[src/rtl/avalon_pio_ext.sv]
// ----------------------------------------------------------------------------
// avalon_pio_ext
// Parametrised Avalon-MM slave GPIO. It provides per-bit direction control, a
// two-flop input synchroniser, edge capture and a maskable level interrupt.
//
// Register map (word addresses):
//   0 DATA      write: data_out; read: data_out where dir=1, synced pin where dir=0
//   1 DIR       read/write, 1 = output
//   2 IRQ_MASK  read/write
//   3 EDGE_CAP  read; write-1-to-clear (a same-cycle detect wins)
//   4 OUTSET    PIO_BITSET_EN only: data_out |= writedata, reads data_out
//   5 OUTCLR    PIO_BITSET_EN only: data_out &= ~writedata, reads data_out
//   6,7         read 0, writes ignored (also 4,5 without PIO_BITSET_EN)
//
// Optional feature macro: PIO_BITSET_EN (atomic set/clear of output bits).
//
// Ports:
//   clk         system clock
//   reset_n     synchronous active-low reset
//   address     register word address
//   chipselect  Avalon slave select
//   write_n     active-low write strobe
//   writedata   write data; only [WIDTH-1:0] is used
//   readdata    registered read data, latency 1, upper bits zero
//   in_port     asynchronous pin inputs
//   out_port    output data register
//   oe          per-bit output enable (direction register)
//   irq         registered level interrupt
// ----------------------------------------------------------------------------
module avalon_pio_ext #(
   parameter int unsigned      WIDTH       = 8,
   parameter int unsigned      EDGE_TYPE   = 0,   // 0 rising, 1 falling, 2 any
   parameter logic [WIDTH-1:0] RESET_VALUE = '0,
   parameter logic [WIDTH-1:0] RESET_DIR   = '0
) (
   input  logic             clk,
   input  logic             reset_n,
   input  logic [2:0]       address,
   input  logic             chipselect,
   input  logic             write_n,
   input  logic [31:0]      writedata,
   output logic [31:0]      readdata,
   input  logic [WIDTH-1:0] in_port,
   output logic [WIDTH-1:0] out_port,
   output logic [WIDTH-1:0] oe,
   output logic             irq
);

   localparam logic [2:0] ADDR_DATA   = 3'd0;
   localparam logic [2:0] ADDR_DIR    = 3'd1;
   localparam logic [2:0] ADDR_MASK   = 3'd2;
   localparam logic [2:0] ADDR_EDGE   = 3'd3;
`ifdef PIO_BITSET_EN
   localparam logic [2:0] ADDR_OUTSET = 3'd4;
   localparam logic [2:0] ADDR_OUTCLR = 3'd5;
`endif

   logic [WIDTH-1:0] data_out_q, data_out_d;
   logic [WIDTH-1:0] dir_q, dir_d;
   logic [WIDTH-1:0] mask_q, mask_d;
   logic [WIDTH-1:0] edge_q, edge_d;
   logic [WIDTH-1:0] sync1_q, sync2_q, prev_q;
   logic [31:0]      readdata_q, readdata_d;
   logic             irq_q, irq_d;

   logic             wr;
   logic [WIDTH-1:0] wd;
   logic [WIDTH-1:0] clr;
   logic [WIDTH-1:0] det;

   // Upper write-data bits are architecturally ignored.
   logic unused_wd;
   assign unused_wd = ^writedata;

   assign wr = chipselect & ~write_n;
   assign wd = writedata[WIDTH-1:0];

   // NOTE: every signal assigned in always_comb gets a default first so no
   // path through the block leaves it unassigned (which would infer a latch).
   always_comb begin
      data_out_d = data_out_q;
      dir_d      = dir_q;
      mask_d     = mask_q;
      clr        = '0;
      if (wr) begin
         case (address)
            ADDR_DATA:   data_out_d = wd;
            ADDR_DIR:    dir_d      = wd;
            ADDR_MASK:   mask_d     = wd;
            ADDR_EDGE:   clr        = wd;
`ifdef PIO_BITSET_EN
            ADDR_OUTSET: data_out_d = data_out_q | wd;
            ADDR_OUTCLR: data_out_d = data_out_q & ~wd;
`endif
            default:     ;
         endcase
      end
   end

   // Edge detect on the synchronised sample against its previous value.
   always_comb begin
      case (EDGE_TYPE)
         0:       det = sync2_q & ~prev_q;
         1:       det = ~sync2_q & prev_q;
         default: det = sync2_q ^ prev_q;
      endcase
   end

   // Clear first, then OR in new detects so a coincident edge is not lost.
   assign edge_d = (edge_q & ~clr) | det;
   assign irq_d  = |(edge_q & mask_q);

   always_comb begin
      readdata_d = '0;
      case (address)
         ADDR_DATA:   readdata_d[WIDTH-1:0] = (data_out_q & dir_q) | (sync2_q & ~dir_q);
         ADDR_DIR:    readdata_d[WIDTH-1:0] = dir_q;
         ADDR_MASK:   readdata_d[WIDTH-1:0] = mask_q;
         ADDR_EDGE:   readdata_d[WIDTH-1:0] = edge_q;
`ifdef PIO_BITSET_EN
         ADDR_OUTSET: readdata_d[WIDTH-1:0] = data_out_q;
         ADDR_OUTCLR: readdata_d[WIDTH-1:0] = data_out_q;
`endif
         default:     readdata_d = '0;
      endcase
   end

   // NOTE: sequential state uses non-blocking assignments so every flop
   // samples pre-edge values; this is what makes sync1 -> sync2 -> prev a
   // real three-stage shift rather than a single wire.
   always_ff @(posedge clk) begin
      if (!reset_n) begin
         data_out_q <= RESET_VALUE;
         dir_q      <= RESET_DIR;
         mask_q     <= '0;
         edge_q     <= '0;
         sync1_q    <= '0;
         sync2_q    <= '0;
         prev_q     <= '0;
         readdata_q <= '0;
         irq_q      <= 1'b0;
      end else begin
         data_out_q <= data_out_d;
         dir_q      <= dir_d;
         mask_q     <= mask_d;
         edge_q     <= edge_d;
         sync1_q    <= in_port;
         sync2_q    <= sync1_q;
         prev_q     <= sync2_q;
         readdata_q <= readdata_d;
         irq_q      <= irq_d;
      end
   end

   assign readdata = readdata_q;
   assign out_port = data_out_q;
   assign oe       = dir_q;
   assign irq      = irq_q;

endmodule
[config.mk]
export PLATFORM = asap7
export DESIGN_NAME = avalon_pio_ext
export DESIGN_NICKNAME = d
export VERILOG_FILES = /design/src/rtl/avalon_pio_ext.sv
export SDC_FILE = /design/constraint.sdc
export NUM_CORES = 1
export LEC_CHECK = 0
export BUFFER_PORTS_ARGS = -buffer_cell BUFx2_ASAP7_75t_R
export CORE_ASPECT_RATIO = 0.5
export CORE_UTILIZATION = 36
export CORNER = WC
export DETAILED_ROUTE_END_ITERATION = 10
export GPL_TIMING_DRIVEN = 1
export PLACE_DENSITY = 0.67
export SYNTH_ARGS = -nofsm -noshare
export SYNTH_HDL_FRONTEND = slang
export SYNTH_SLANG_ARGS = --single-unit
[constraint.sdc]
# times in ps, capacitances in fF
create_clock -name clk -period 401 [get_ports clk]
set_clock_uncertainty 20 [all_clocks]
set_input_delay 80.2 -clock clk [delete_from_list [all_inputs] [get_ports clk]]
set_output_delay 80.2 -clock clk [all_outputs]
set_load 1 [all_outputs]
==> results of run 1 <==
-- repair_timing --
item / 4_1_cts / 5_1_grt
setup buffers: 0 / 0
hold buffers: 8 / 0
hold endpoints to repair: 8 / 0
-- stage by stage --
stage,utilization [%],instances
floorplan,-,371
global placement,36.52,401
detailed placement,36.52,401
CTS,38.46,425
global route,38.46,425
finish,38.46,425
-- worst min-delay path: stages --
cell,delay (ps)
BUFx2,25
NAND2x1,14
AO32x1,36
-- cells in the mapped netlist --
cell	count	area, um^2
OA211x2	24	2.799
NOR2x1	8	0.6998
BUFx2	49	3.572
AO21x1	16	1.400
INVx6	1	0.1166
BUFx6f	12	1.750
DFFHQNx1	65	18.95
BUFx3	17	1.487
OAI22x1	4	0.5832
OR3x1	8	0.6998
TIELOx1	1	0.04374
AO32x1	16	1.866
AND2x2	26	2.274
NAND2x1	40	3.499
AND5x2	1	0.2916
AND3x1	1	0.08748
OR5x1	3	0.3499
BUFx12f	2	0.5249
OR4x1	1	0.1021
INVx1	53	2.318
-- final timing paths --
check	end	depth (start not counted)	slack (ps)	startpoint
setup / recovery	oe[1]	2	49	oe[1]$_SDFFE_PN0P_
hold / removal	edge_q[7]$_SDFF_PN0_	3	21	writedata[7]
setup reg to reg	readdata[6]$_SDFF_PN0_	4	131	oe[6]$_SDFFE_PN0P_
hold reg to reg	edge_q[4]$_SDFF_PN0_	1	59	prev_q[4]$_SDFF_PN0_
-- metal layers --
metal | vias up | GRT usage, % | share of wire (%) | wire, um
M5 | 0 | 2.542 | 5.6 | 39
M3 | 130 | 9.122 | 45 | 313
M7 | - | 0 | 0 | 0
M2 | 1288 | 11.04 | 39 | 270
M4 | 45 | 3.150 | 9.8 | 68
M1 | 1063 | - | - | -
M6 | 0 | 0 | 0 | 0
-- power by group --
group	internal, W	switching [W]	leakage, nW	total [W]
logic	0.0000118	0.0000130	366	0.0000251
clock network	0.0000529	0.0000532	28.5	0.000106
registers	0.000156	0.00000292	171	0.000159
total	0.000221	0.0000691	566	0.000291
-- area by class of cell --
type	instances	area [um^2]	area share, %
Clock buffer	12	1.400	3.106
Clock inverter	4	0.2916	0.6470
Inverter	54	2.435	5.403
Multi-Input combinational cell	148	14.65	32.51
Sequential cell	65	18.95	42.06
Tap cell	56	1.633	3.623
Tie cell	24	1.050	2.329
Timing Repair Buffer	62	4.651	10.32
-- state kept, by name, summed over array words and instances (netlist names) --
signal	count
oe	8
irq	1
prev_q	8
readdata	8
edge_q	8
mask_q	8
sync1_q	8
sync2_q	8
out_port	8
-- logic make-up (layout without fill, tap and decap cells) --
| family | after synthesis | in the layout | synth area share, % |
|---|---|---|---|
| buffers and inverters | 134 | 132 | 22.50 |
| and+or+nand+nor | 88 | 88 | 18.44 |
| DFF | 65 | 65 | 43.65 |
| AOI/OAI and AO/OA | 60 | 60 | 15.31 |
| other | 1 | 24 | 0.1007 |
==> metrics.yaml, run 1 <==
pwr:
  cellLeakagePower_nw: 565.7
  power.total_w: 0.0002907
  vdd_ir_drop_max_mv: 1.689
  pwr_density_cell_nw_per_um2: 6450
grt:
  grt_util_all_layers_pct: 5.225
  grt_max_degree: 61
  grt_pass1_vias: 2468
  grt-ovfl-total: 0
  grt_pass1_wl_um: 1125
worst_setup_path:
  crit_type: "reg -> out"
  cp_data_arrival_time_ps: 251
  crit_family: "flip-flops"
  cpPeakStageDelay_ps: 95
  endpoint_kind: "output pin"
  crit_path_start_kind: "register"
  cp.buffers_inverters: 2
  crit_chain: "INVx1 -> BUFx2"
  worstPathMaxFanout: 3
  crit_required_ps: 301
  cp_slowest_cell: "DFFHQNx1"
sta:
  max_freq_ghz: 2.844
  slew-limit-headroom_pct: 68.89
  fin_crit_sh_pct: 87.70
  min_period_ps: 351.7
  grt_setup_unrepaired: "false"
  hold_viol_final: 0
  worst_pin_slew_ps: 99.55
  setup_viol: 0
  tns_ps: 0
  fin_hold_ws_ps: 21.46
  fin_ws_ps: 49.34
  slew_viol_final: 0
detailed_routing:
  dr.pass1.iters: 4
  wl_per_cell_um: 1.626
  ant_nets: 0
  avgViaCountPerCell: 5.944
  drc: 0
  vias: 2526
  drt_iter0_drc: 64
  wirelength_um: 691
synth:
  synth_area_um2: 43.42
  postSynthCellCount: 348
  ys_ff_latch: 65
  synth-seq-area-share_pct: 43.65
  ys_warn_count: 1
  syn_avg_cell_area_um2: 0.1248
  yosysUniqueCellTypes: 20
clock_tree:
  cts_max_path_buffers: 2
  insertion_delay_ps: 90
  cts_tree: "done"
  cts_made_buffers: 9
  clk_pin_slew_worst_paths_ps: 33
  postCtsResizedCells: 0
  htree_levels: 3
  cts_sinks: 65
  cts-root-buf: "BUFx4"
placement:
  io_buffers: 47
  gp_congestion: 0.5027
  dp_hpwl_um: 522.9
  preCtsSetupSlack_ps: 25.94
  place_area_um2: 42.79
layout:
  area_delta_synth_final_pct: 3.795
  fill_cells: 594
  layout_commonest_cell: "DFFHQNx1"
  finalNetCount: 411
  diodes: 0
  final_cell_mix: "DFFHQNx1 (65), BUFx2 (58), INVx1 (53), NAND2x1 (40), AND2x2 (26)"
  fin_area_um2: 45.07
  drive_gt1_share_pct: 35.23
floorplan:
  dieArea_um2: 171.2
  num_io_pins: 96
  core_region_area_um2: 117.2
  die_y_um: 9.766
  chipWidth_um: 17.53
  rows: 28
  start_util_pct: 37.06
status:
  status: "finished clean"
hold_path:
  hp-class: "in -> reg"
run:
  max_cap_viol_count: 0
Power figures use the tool's default switching activity.
==> run 2: changes to the inputs <==
--- a/config.mk
+++ b/config.mk
@@ -9,6 +9,7 @@
 export CORE_ASPECT_RATIO = 0.5
 export CORE_UTILIZATION = 36
 export CORNER = WC
+export CTS_BUF_LIST = BUFx16f_ASAP7_75t_R
 export DETAILED_ROUTE_END_ITERATION = 10
 export GPL_TIMING_DRIVEN = 1
 export PLACE_DENSITY = 0.67
==> run 2 against run 1 <==
  * Maximum frequency rose by 9.8%
  * Wire length did not move
  * Via count fell by 1.9%
  * Sequential share of layout area fell by 0.97 points
  * Highest routed layer unchanged
  * Critical path depth did not move
==> metrics.yaml, run 2 (synthesized netlist as in run 1, its figures left out) <==
detailed_routing:
  dr_wl_m3_um: 313  # unchanged
  drt_iter0_drc: 58  # was 64
  vias: 2477  # was 2526
  wl_per_cell_um: 1.657  # was 1.626 um
  dr.pass1.iters: 3  # was 4
  drt-m2-wl_um: 269  # was 270 um
  drc: 0  # unchanged
  wirelength_um: 691  # unchanged
  wl_m4_um: 71  # was 68 um
  ant_nets: 0  # unchanged
  avgViaCountPerCell: 5.940  # was 5.944
layout:
  area_delta_synth_final_pct: 6.246  # was 3.795%
  drive_gt1_share_pct: 33.52  # was 35.23%
  final_cell_mix: "DFFHQNx1 (65), INVx1 (54), BUFx2 (49), NAND2x1 (40), AND2x2 (26)"  # was DFFHQNx1 (65), BUFx2 (58), INVx1 (53), NAND2x1 (40), AND2x2 (26)
  diodes: 0  # unchanged
  finalNetCount: 403  # was 411
  finalNonFillerCells: 417  # was 425
  layout_commonest_cell: "DFFHQNx1"  # unchanged
clock_tree:
  insertion_delay_ps: 64  # was 90 ps
  cts-root-buf: "BUFx16f"  # was BUFx4
  cts_setup_buffers: 0  # unchanged
  cts_made_buffers: 9  # unchanged
  holdBufCountCts: 0  # was 8
  cts_tree: "done"  # unchanged
  htree_levels: 3  # unchanged
  cts_max_path_buffers: 2  # unchanged
  postCtsResizedCells: 0  # unchanged
  cts_sinks: 65  # unchanged
  clk_pin_slew_worst_paths_ps: 14  # was 33 ps
sta:
  min_period_ps: 320.2  # was 351.7 ps
  max_freq_ghz: 3.123  # was 2.844 GHz
  hold_viol_final: 0  # unchanged
  grt_setup_unrepaired: "false"  # unchanged
  slew-limit-headroom_pct: 69.46  # was 68.89%
  fin_crit_sh_pct: 79.86  # was 87.70%
  setup_viol: 0  # unchanged
  slew_viol_final: 0  # unchanged
  worst_pin_slew_ps: 97.71  # was 99.55 ps
  tns_ps: 0  # unchanged
grt:
  grt_util_all_layers_pct: 5.274  # was 5.225%
  grt_max_degree: 61  # unchanged
  grt-ovfl-total: 0  # unchanged
  grt_pass1_wl_um: 1121  # was 1125 um
  grt_pass1_vias: 2435  # was 2468
pwr:
  seqPwrFrac_pct: 42.9  # was 54.8%
  pwr_density_cell_nw_per_um2: 8165  # was 6450 nW/um^2
  p_comb_share_pct: 6.4  # was 8.6%
  p_sw_w: 0.00008211  # was 0.00006914 W
  cellLeakagePower_nw: 599.3  # was 565.7 nW
  p_clk_share_pct: 50.7  # was 36.5%
  internal-power_w: 0.0002939  # was 0.0002210 W
  swShare_pct: 21.80  # was 23.79%
  vdd_ir_drop_max_mv: 2.797  # was 1.689 mV
placement:
  dp_hpwl_um: 522.9  # unchanged
  io_buffers: 47  # unchanged
  gp_congestion: 0.5027  # unchanged
  placedCellCount: 401  # unchanged
floorplan:
  core_region_area_um2: 117.2  # unchanged
  die_y_um: 9.766  # unchanged
  start_util_pct: 37.06  # unchanged
  num_io_pins: 96  # unchanged
  chipWidth_um: 17.53  # unchanged
  dieArea_um2: 171.2  # unchanged
  rows: 28  # unchanged
status:
  status: "finished clean"  # unchanged
worst_setup_path:
  crit_path_start_kind: "register"  # unchanged
  reg2reg_slack_ps: 137  # was 131 ps
  worstPathMaxFanout: 3  # unchanged
  cp_data_arrival_time_ps: 220  # was 251 ps
  endpoint_kind: "output pin"  # unchanged
  crit_type: "reg -> out"  # unchanged
  crit_required_ps: 301  # about the same
hold_path:
  hp-class: "in -> reg"  # unchanged
run:
  max_cap_viol_count: 0  # unchanged
run 2: changes by cell type in the layout (fill, tap and decap cells not counted):
cell,before,now
BUFx16f,0,9
BUFx2,58,49
BUFx4,9,0
BUFx10,2,0
INVx2,0,2
INVx1,53,54
run 2: area by class of cell:
type                    instances  area [um^2]
tie cells                      24        1.050
repair buffers                 54        4.068
multi-input cells             148        14.65
well taps                      56        1.633
clock inverters                 7       0.4520
inverters                      54        2.435
clock buffers                   9        2.887
fillers                       595        71.03
flip-flops and latches         65        18.95
run 2: worst max-delay path, cell delays in order (launching register included):
cell	delay (ps)
DFFHQNx1	88
INVx1	32
BUFx2	35
run 2: routing by layer:
metal  share of wire (%)  GRT usage [%]  up-vias
M7                     0              0        -
M2                    39          10.89     1266
M3                    45          9.175      122
M6                     0              0        0
M4                    10          3.799       42
M1                     -              -     1047
M5                   5.4          2.254        0
run 2: power by group through the flow:
| stage | registers, W | logic, W | clock network (W) |
|---|---|---|---|
| 2_1_floorplan | 0.000165 | 0.0000246 | 0 |
| 3_3_place_gp | 0.000165 | 0.0000240 | 0 |
| 3_5_place_dp | 0.000165 | 0.0000241 | 0 |
| 4_1_cts | 0.000162 | 0.0000241 | 0.000193 |
| 5_1_grt | 0.000162 | 0.0000258 | 0.000198 |
| 6_report | 0.000162 | 0.0000241 | 0.000191 |
run 2: final timing paths:
kind                        start                      to  cells past startpoint
max            oe[0]$_SDFFE_PN0P_                   oe[0]                      2
min                    in_port[2]   sync1_q[2]$_SDFF_PN0_                      2
max reg2reg    oe[1]$_SDFFE_PN0P_  readdata[1]$_SDFF_PN0_                      4
min reg2reg  prev_q[6]$_SDFF_PN0_    edge_q[6]$_SDFF_PN0_                      1
run 2: through the flow:
stage | util (%) | cell area [um^2] | hold slack [ps] | total power [W] | worst slack [ps]
2_1_floorplan | - | 44.43 | 69.83 | 0.0001893 | 23.24
5_1_grt | 39.37 | 46.13 | 23.07 | 0.0003858 | 70.76
3_3_place_gp | 36.52 | 42.79 | 61.38 | 0.0001890 | 26.97
3_5_place_dp | 36.52 | 42.79 | 62.68 | 0.0001892 | 25.94
6_report | 39.37 | 46.13 | 26.80 | 0.0003767 | 80.77
4_1_cts | 39.37 | 46.13 | 25.34 | 0.0003783 | 79.01
==> run 3: changes to the inputs <==
--- a/config.mk
+++ b/config.mk
@@ -12,7 +12,7 @@
 export CTS_BUF_LIST = BUFx16f_ASAP7_75t_R
 export DETAILED_ROUTE_END_ITERATION = 10
 export GPL_TIMING_DRIVEN = 1
-export PLACE_DENSITY = 0.67
+export PLACE_DENSITY = 0.69
 export SYNTH_ARGS = -nofsm -noshare
 export SYNTH_HDL_FRONTEND = slang
 export SYNTH_SLANG_ARGS = --single-unit
==> constraint.sdc (replaced) <==
# times in ps, capacitances in fF
create_clock -name clk -period 270 [get_ports clk]
set_clock_uncertainty 20 [all_clocks]
set_input_delay 54 -clock clk [delete_from_list [all_inputs] [get_ports clk]]
set_output_delay 54 -clock clk [all_outputs]
set_load 1 [all_outputs]
==> run 3 against run 2 <==
  * Clock power grew 69%
  * The run now ends with negative setup slack unresolved
  * Utilization grew 3.8 points
  * Final cell count grew 11%
  * Highest routed layer unchanged
==> metrics.yaml, run 3 (synthesized netlist as in run 1, its figures left out) <==
status:
  status: "finished, violations left"  # was finished clean
  violations: "negative setup slack"
worst_setup_path:
  r2r_cells: 5  # was 4
  reg2reg_slack_ps: -2  # was 137 ps
  crit_path_start_kind: "register"  # unchanged
  reg2reg_to: "readdata[4]$_SDFF_PN0_"  # was readdata[1]$_SDFF_PN0_
  cpPeakStageDelay_ps: 83  # was 88 ps
  crit_type: "reg -> out"  # unchanged
  cp_data_arrival_time_ps: 210  # was 220 ps
  crit_chain: "INVx1 -> BUFx3"  # was INVx1 -> BUFx2
  crit_required_ps: 196  # was 301 ps
  cp_slowest_cell: "DFFHQNx1"  # unchanged
  reg2reg_from: "oe[4]$_SDFFE_PN0P_"  # was oe[1]$_SDFFE_PN0P_
  endpoint_kind: "output pin"  # unchanged
  worstPathMaxFanout: 2  # was 3
detailed_routing:
  wirelength_um: 744  # was 691 um
  drc: 0  # unchanged
  wl_per_cell_um: 1.610  # was 1.657 um
  avgViaCountPerCell: 5.944  # was 5.940
  drt_iter0_drc: 76  # was 58
  ant_nets: 0  # unchanged
  dr.pass1.iters: 3  # unchanged
  vias: 2746  # was 2477
layout:
  finalNonFillerCells: 462  # was 417
  final_cell_mix: "BUFx2 (79), DFFHQNx1 (65), INVx1 (51), NAND2x1 (36), AND2x2 (26)"  # was DFFHQNx1 (65), INVx1 (54), BUFx2 (49), NAND2x1 (40), AND2x2 (26)
  layout_commonest_cell: "BUFx2"  # was DFFHQNx1
  diodes: 0  # unchanged
  drive_gt1_share_pct: 42.61  # was 33.52%
  area_delta_synth_final_pct: 16.56  # was 6.246%
  finalNetCount: 448  # was 403
  fill_cells: 592  # was 595
placement:
  io_buffers: 47  # unchanged
  placedCellCount: 422  # was 401
  gp_congestion: 0.5378  # was 0.5027
  preCtsSetupSlack_ps: -60.26  # was 25.94 ps
  dp_hpwl_um: 555.7  # was 522.9 um
pwr:
  vdd_ir_drop_max_mv: 4.890  # was 2.797 mV
  power.total_w: 0.0006059  # was 0.0003767 W
  cellLeakagePower_nw: 703.3  # was 599.3 nW
  pwr_density_cell_nw_per_um2: 11970  # was 8165 nW/um^2
hold_path:
  holdPathEnd: "sync1_q[1]$_SDFF_PN0_"  # was sync1_q[2]$_SDFF_PN0_
  worstHoldPathCells: 2  # unchanged
  hp-class: "in -> reg"  # unchanged
  worstHoldStart: "in_port[1]"  # was in_port[2]
sta:
  slew_viol_final: 0  # unchanged
  setup_viol: 8  # was 0
  grt_setup_unrepaired: "true"  # was false
  fin_hold_ws_ps: 2.466  # was 26.80 ps
  fin_crit_sh_pct: 105.3
  fin_ws_ps: -14.36  # was 80.77 ps
  slew-limit-headroom_pct: 70.90  # was 69.46%
  hold_viol_final: 0  # unchanged
  min_period_ps: 284.4
  max_freq_ghz: 3.517
  worst_pin_slew_ps: 93.14  # was 97.71 ps
  tns_ps: -43.19  # was 0 ps
clock_tree:
  htree_levels: 3  # unchanged
  insertion_delay_ps: 64  # about the same
  cts_tree: "done"  # unchanged
  cts_made_buffers: 9  # unchanged
  cts_sinks: 65  # unchanged
  cts_max_path_buffers: 2  # unchanged
  cts-root-buf: "BUFx16f"  # unchanged
  clk_pin_slew_worst_paths_ps: 15  # was 14 ps
floorplan:
  rows: 28  # unchanged
  core_region_area_um2: 117.2  # unchanged
  die_y_um: 9.766  # unchanged
  start_util_pct: 37.06  # unchanged
  dieArea_um2: 171.2  # unchanged
  num_io_pins: 96  # unchanged
  chipWidth_um: 17.53  # unchanged
grt:
  grt_pass1_vias: 2688  # was 2435
  grt-ovfl-total: 0  # unchanged
  grt_util_all_layers_pct: 5.610  # was 5.274%
  grt_pass1_wl_um: 1212  # was 1121 um
  grt_max_degree: 31  # was 61
run:
  max_cap_viol_count: 0  # unchanged
## run 3: cell count changes in the layout (fill, tap and decap cells not counted), sizes merged
cell and change:
INV -2, BUF +47
## run 3: report_power, final
group	leakage [nW]	internal, W	total (W)	switching (W)
Clock	81.7	0.000222	0.000323	0.000102
Combinational	451	0.0000213	0.0000431	0.0000214
Sequential	171	0.000235	0.000239	0.00000392
## run 3: area by class of cell
cell class	instances	area [um^2]	area share, %
Tap cell	56	1.633	3.227
Tie cell	24	1.050	2.074
Sequential cell	65	18.95	37.45
Clock buffer	11	3.528	6.972
Clock inverter	5	0.3062	0.6050
Inverter	54	2.508	4.955
Timing Repair Buffer	99	7.742	15.30
Multi-Input combinational cell	148	14.89	29.42
## run 3: layer usage
layer,vias up,GRT usage (%),wire [um]
M7,-,0,0
M6,0,0,0
M5,0,2.614,41
M4,44,3.150,76
M3,140,10.03,325
M2,1425,11.90,301
M1,1137,-,-
## run 3: critical path: cells and delay by family, from the launching register on
kind / cells / cell delay [ps]
buf+inv: 2 / 62
flops: 1 / 83
## run 3: how the worst max path moves through the flow
stage	start	to	slack [ps]
floorplan	address[0]	oe[5]$_SDFFE_PN0P_	-72
global placement	address[0]	readdata[6]$_SDFF_PN0_	-58
detailed placement	address[0]	oe[2]$_SDFFE_PN0P_	-60
CTS	oe[5]$_SDFFE_PN0P_	oe[5]	-16
global route	oe[5]$_SDFFE_PN0P_	oe[5]	-21
finish	oe[5]$_SDFFE_PN0P_	oe[5]	-14
## run 3: what timing repair did
action | CTS | global route
setup buffers | 17 | 0
gates cloned | 0 | 0
pin swaps | 2 | 4
hold endpoints to repair | 6 | 1
setup endpoints to repair | 16 | 15
hold buffers | 6 | 1
gates resized for setup | 11 | 6
## run 3: per-stage QoR
step | utilization [%] | area [um^2]
after floorplan | - | 45.08
after CTS | 43.06 | 50.45
final | 43.19 | 50.61
after detailed placement | 38.20 | 44.76
after global placement | 38.20 | 44.76
after global routing | 43.19 | 50.61
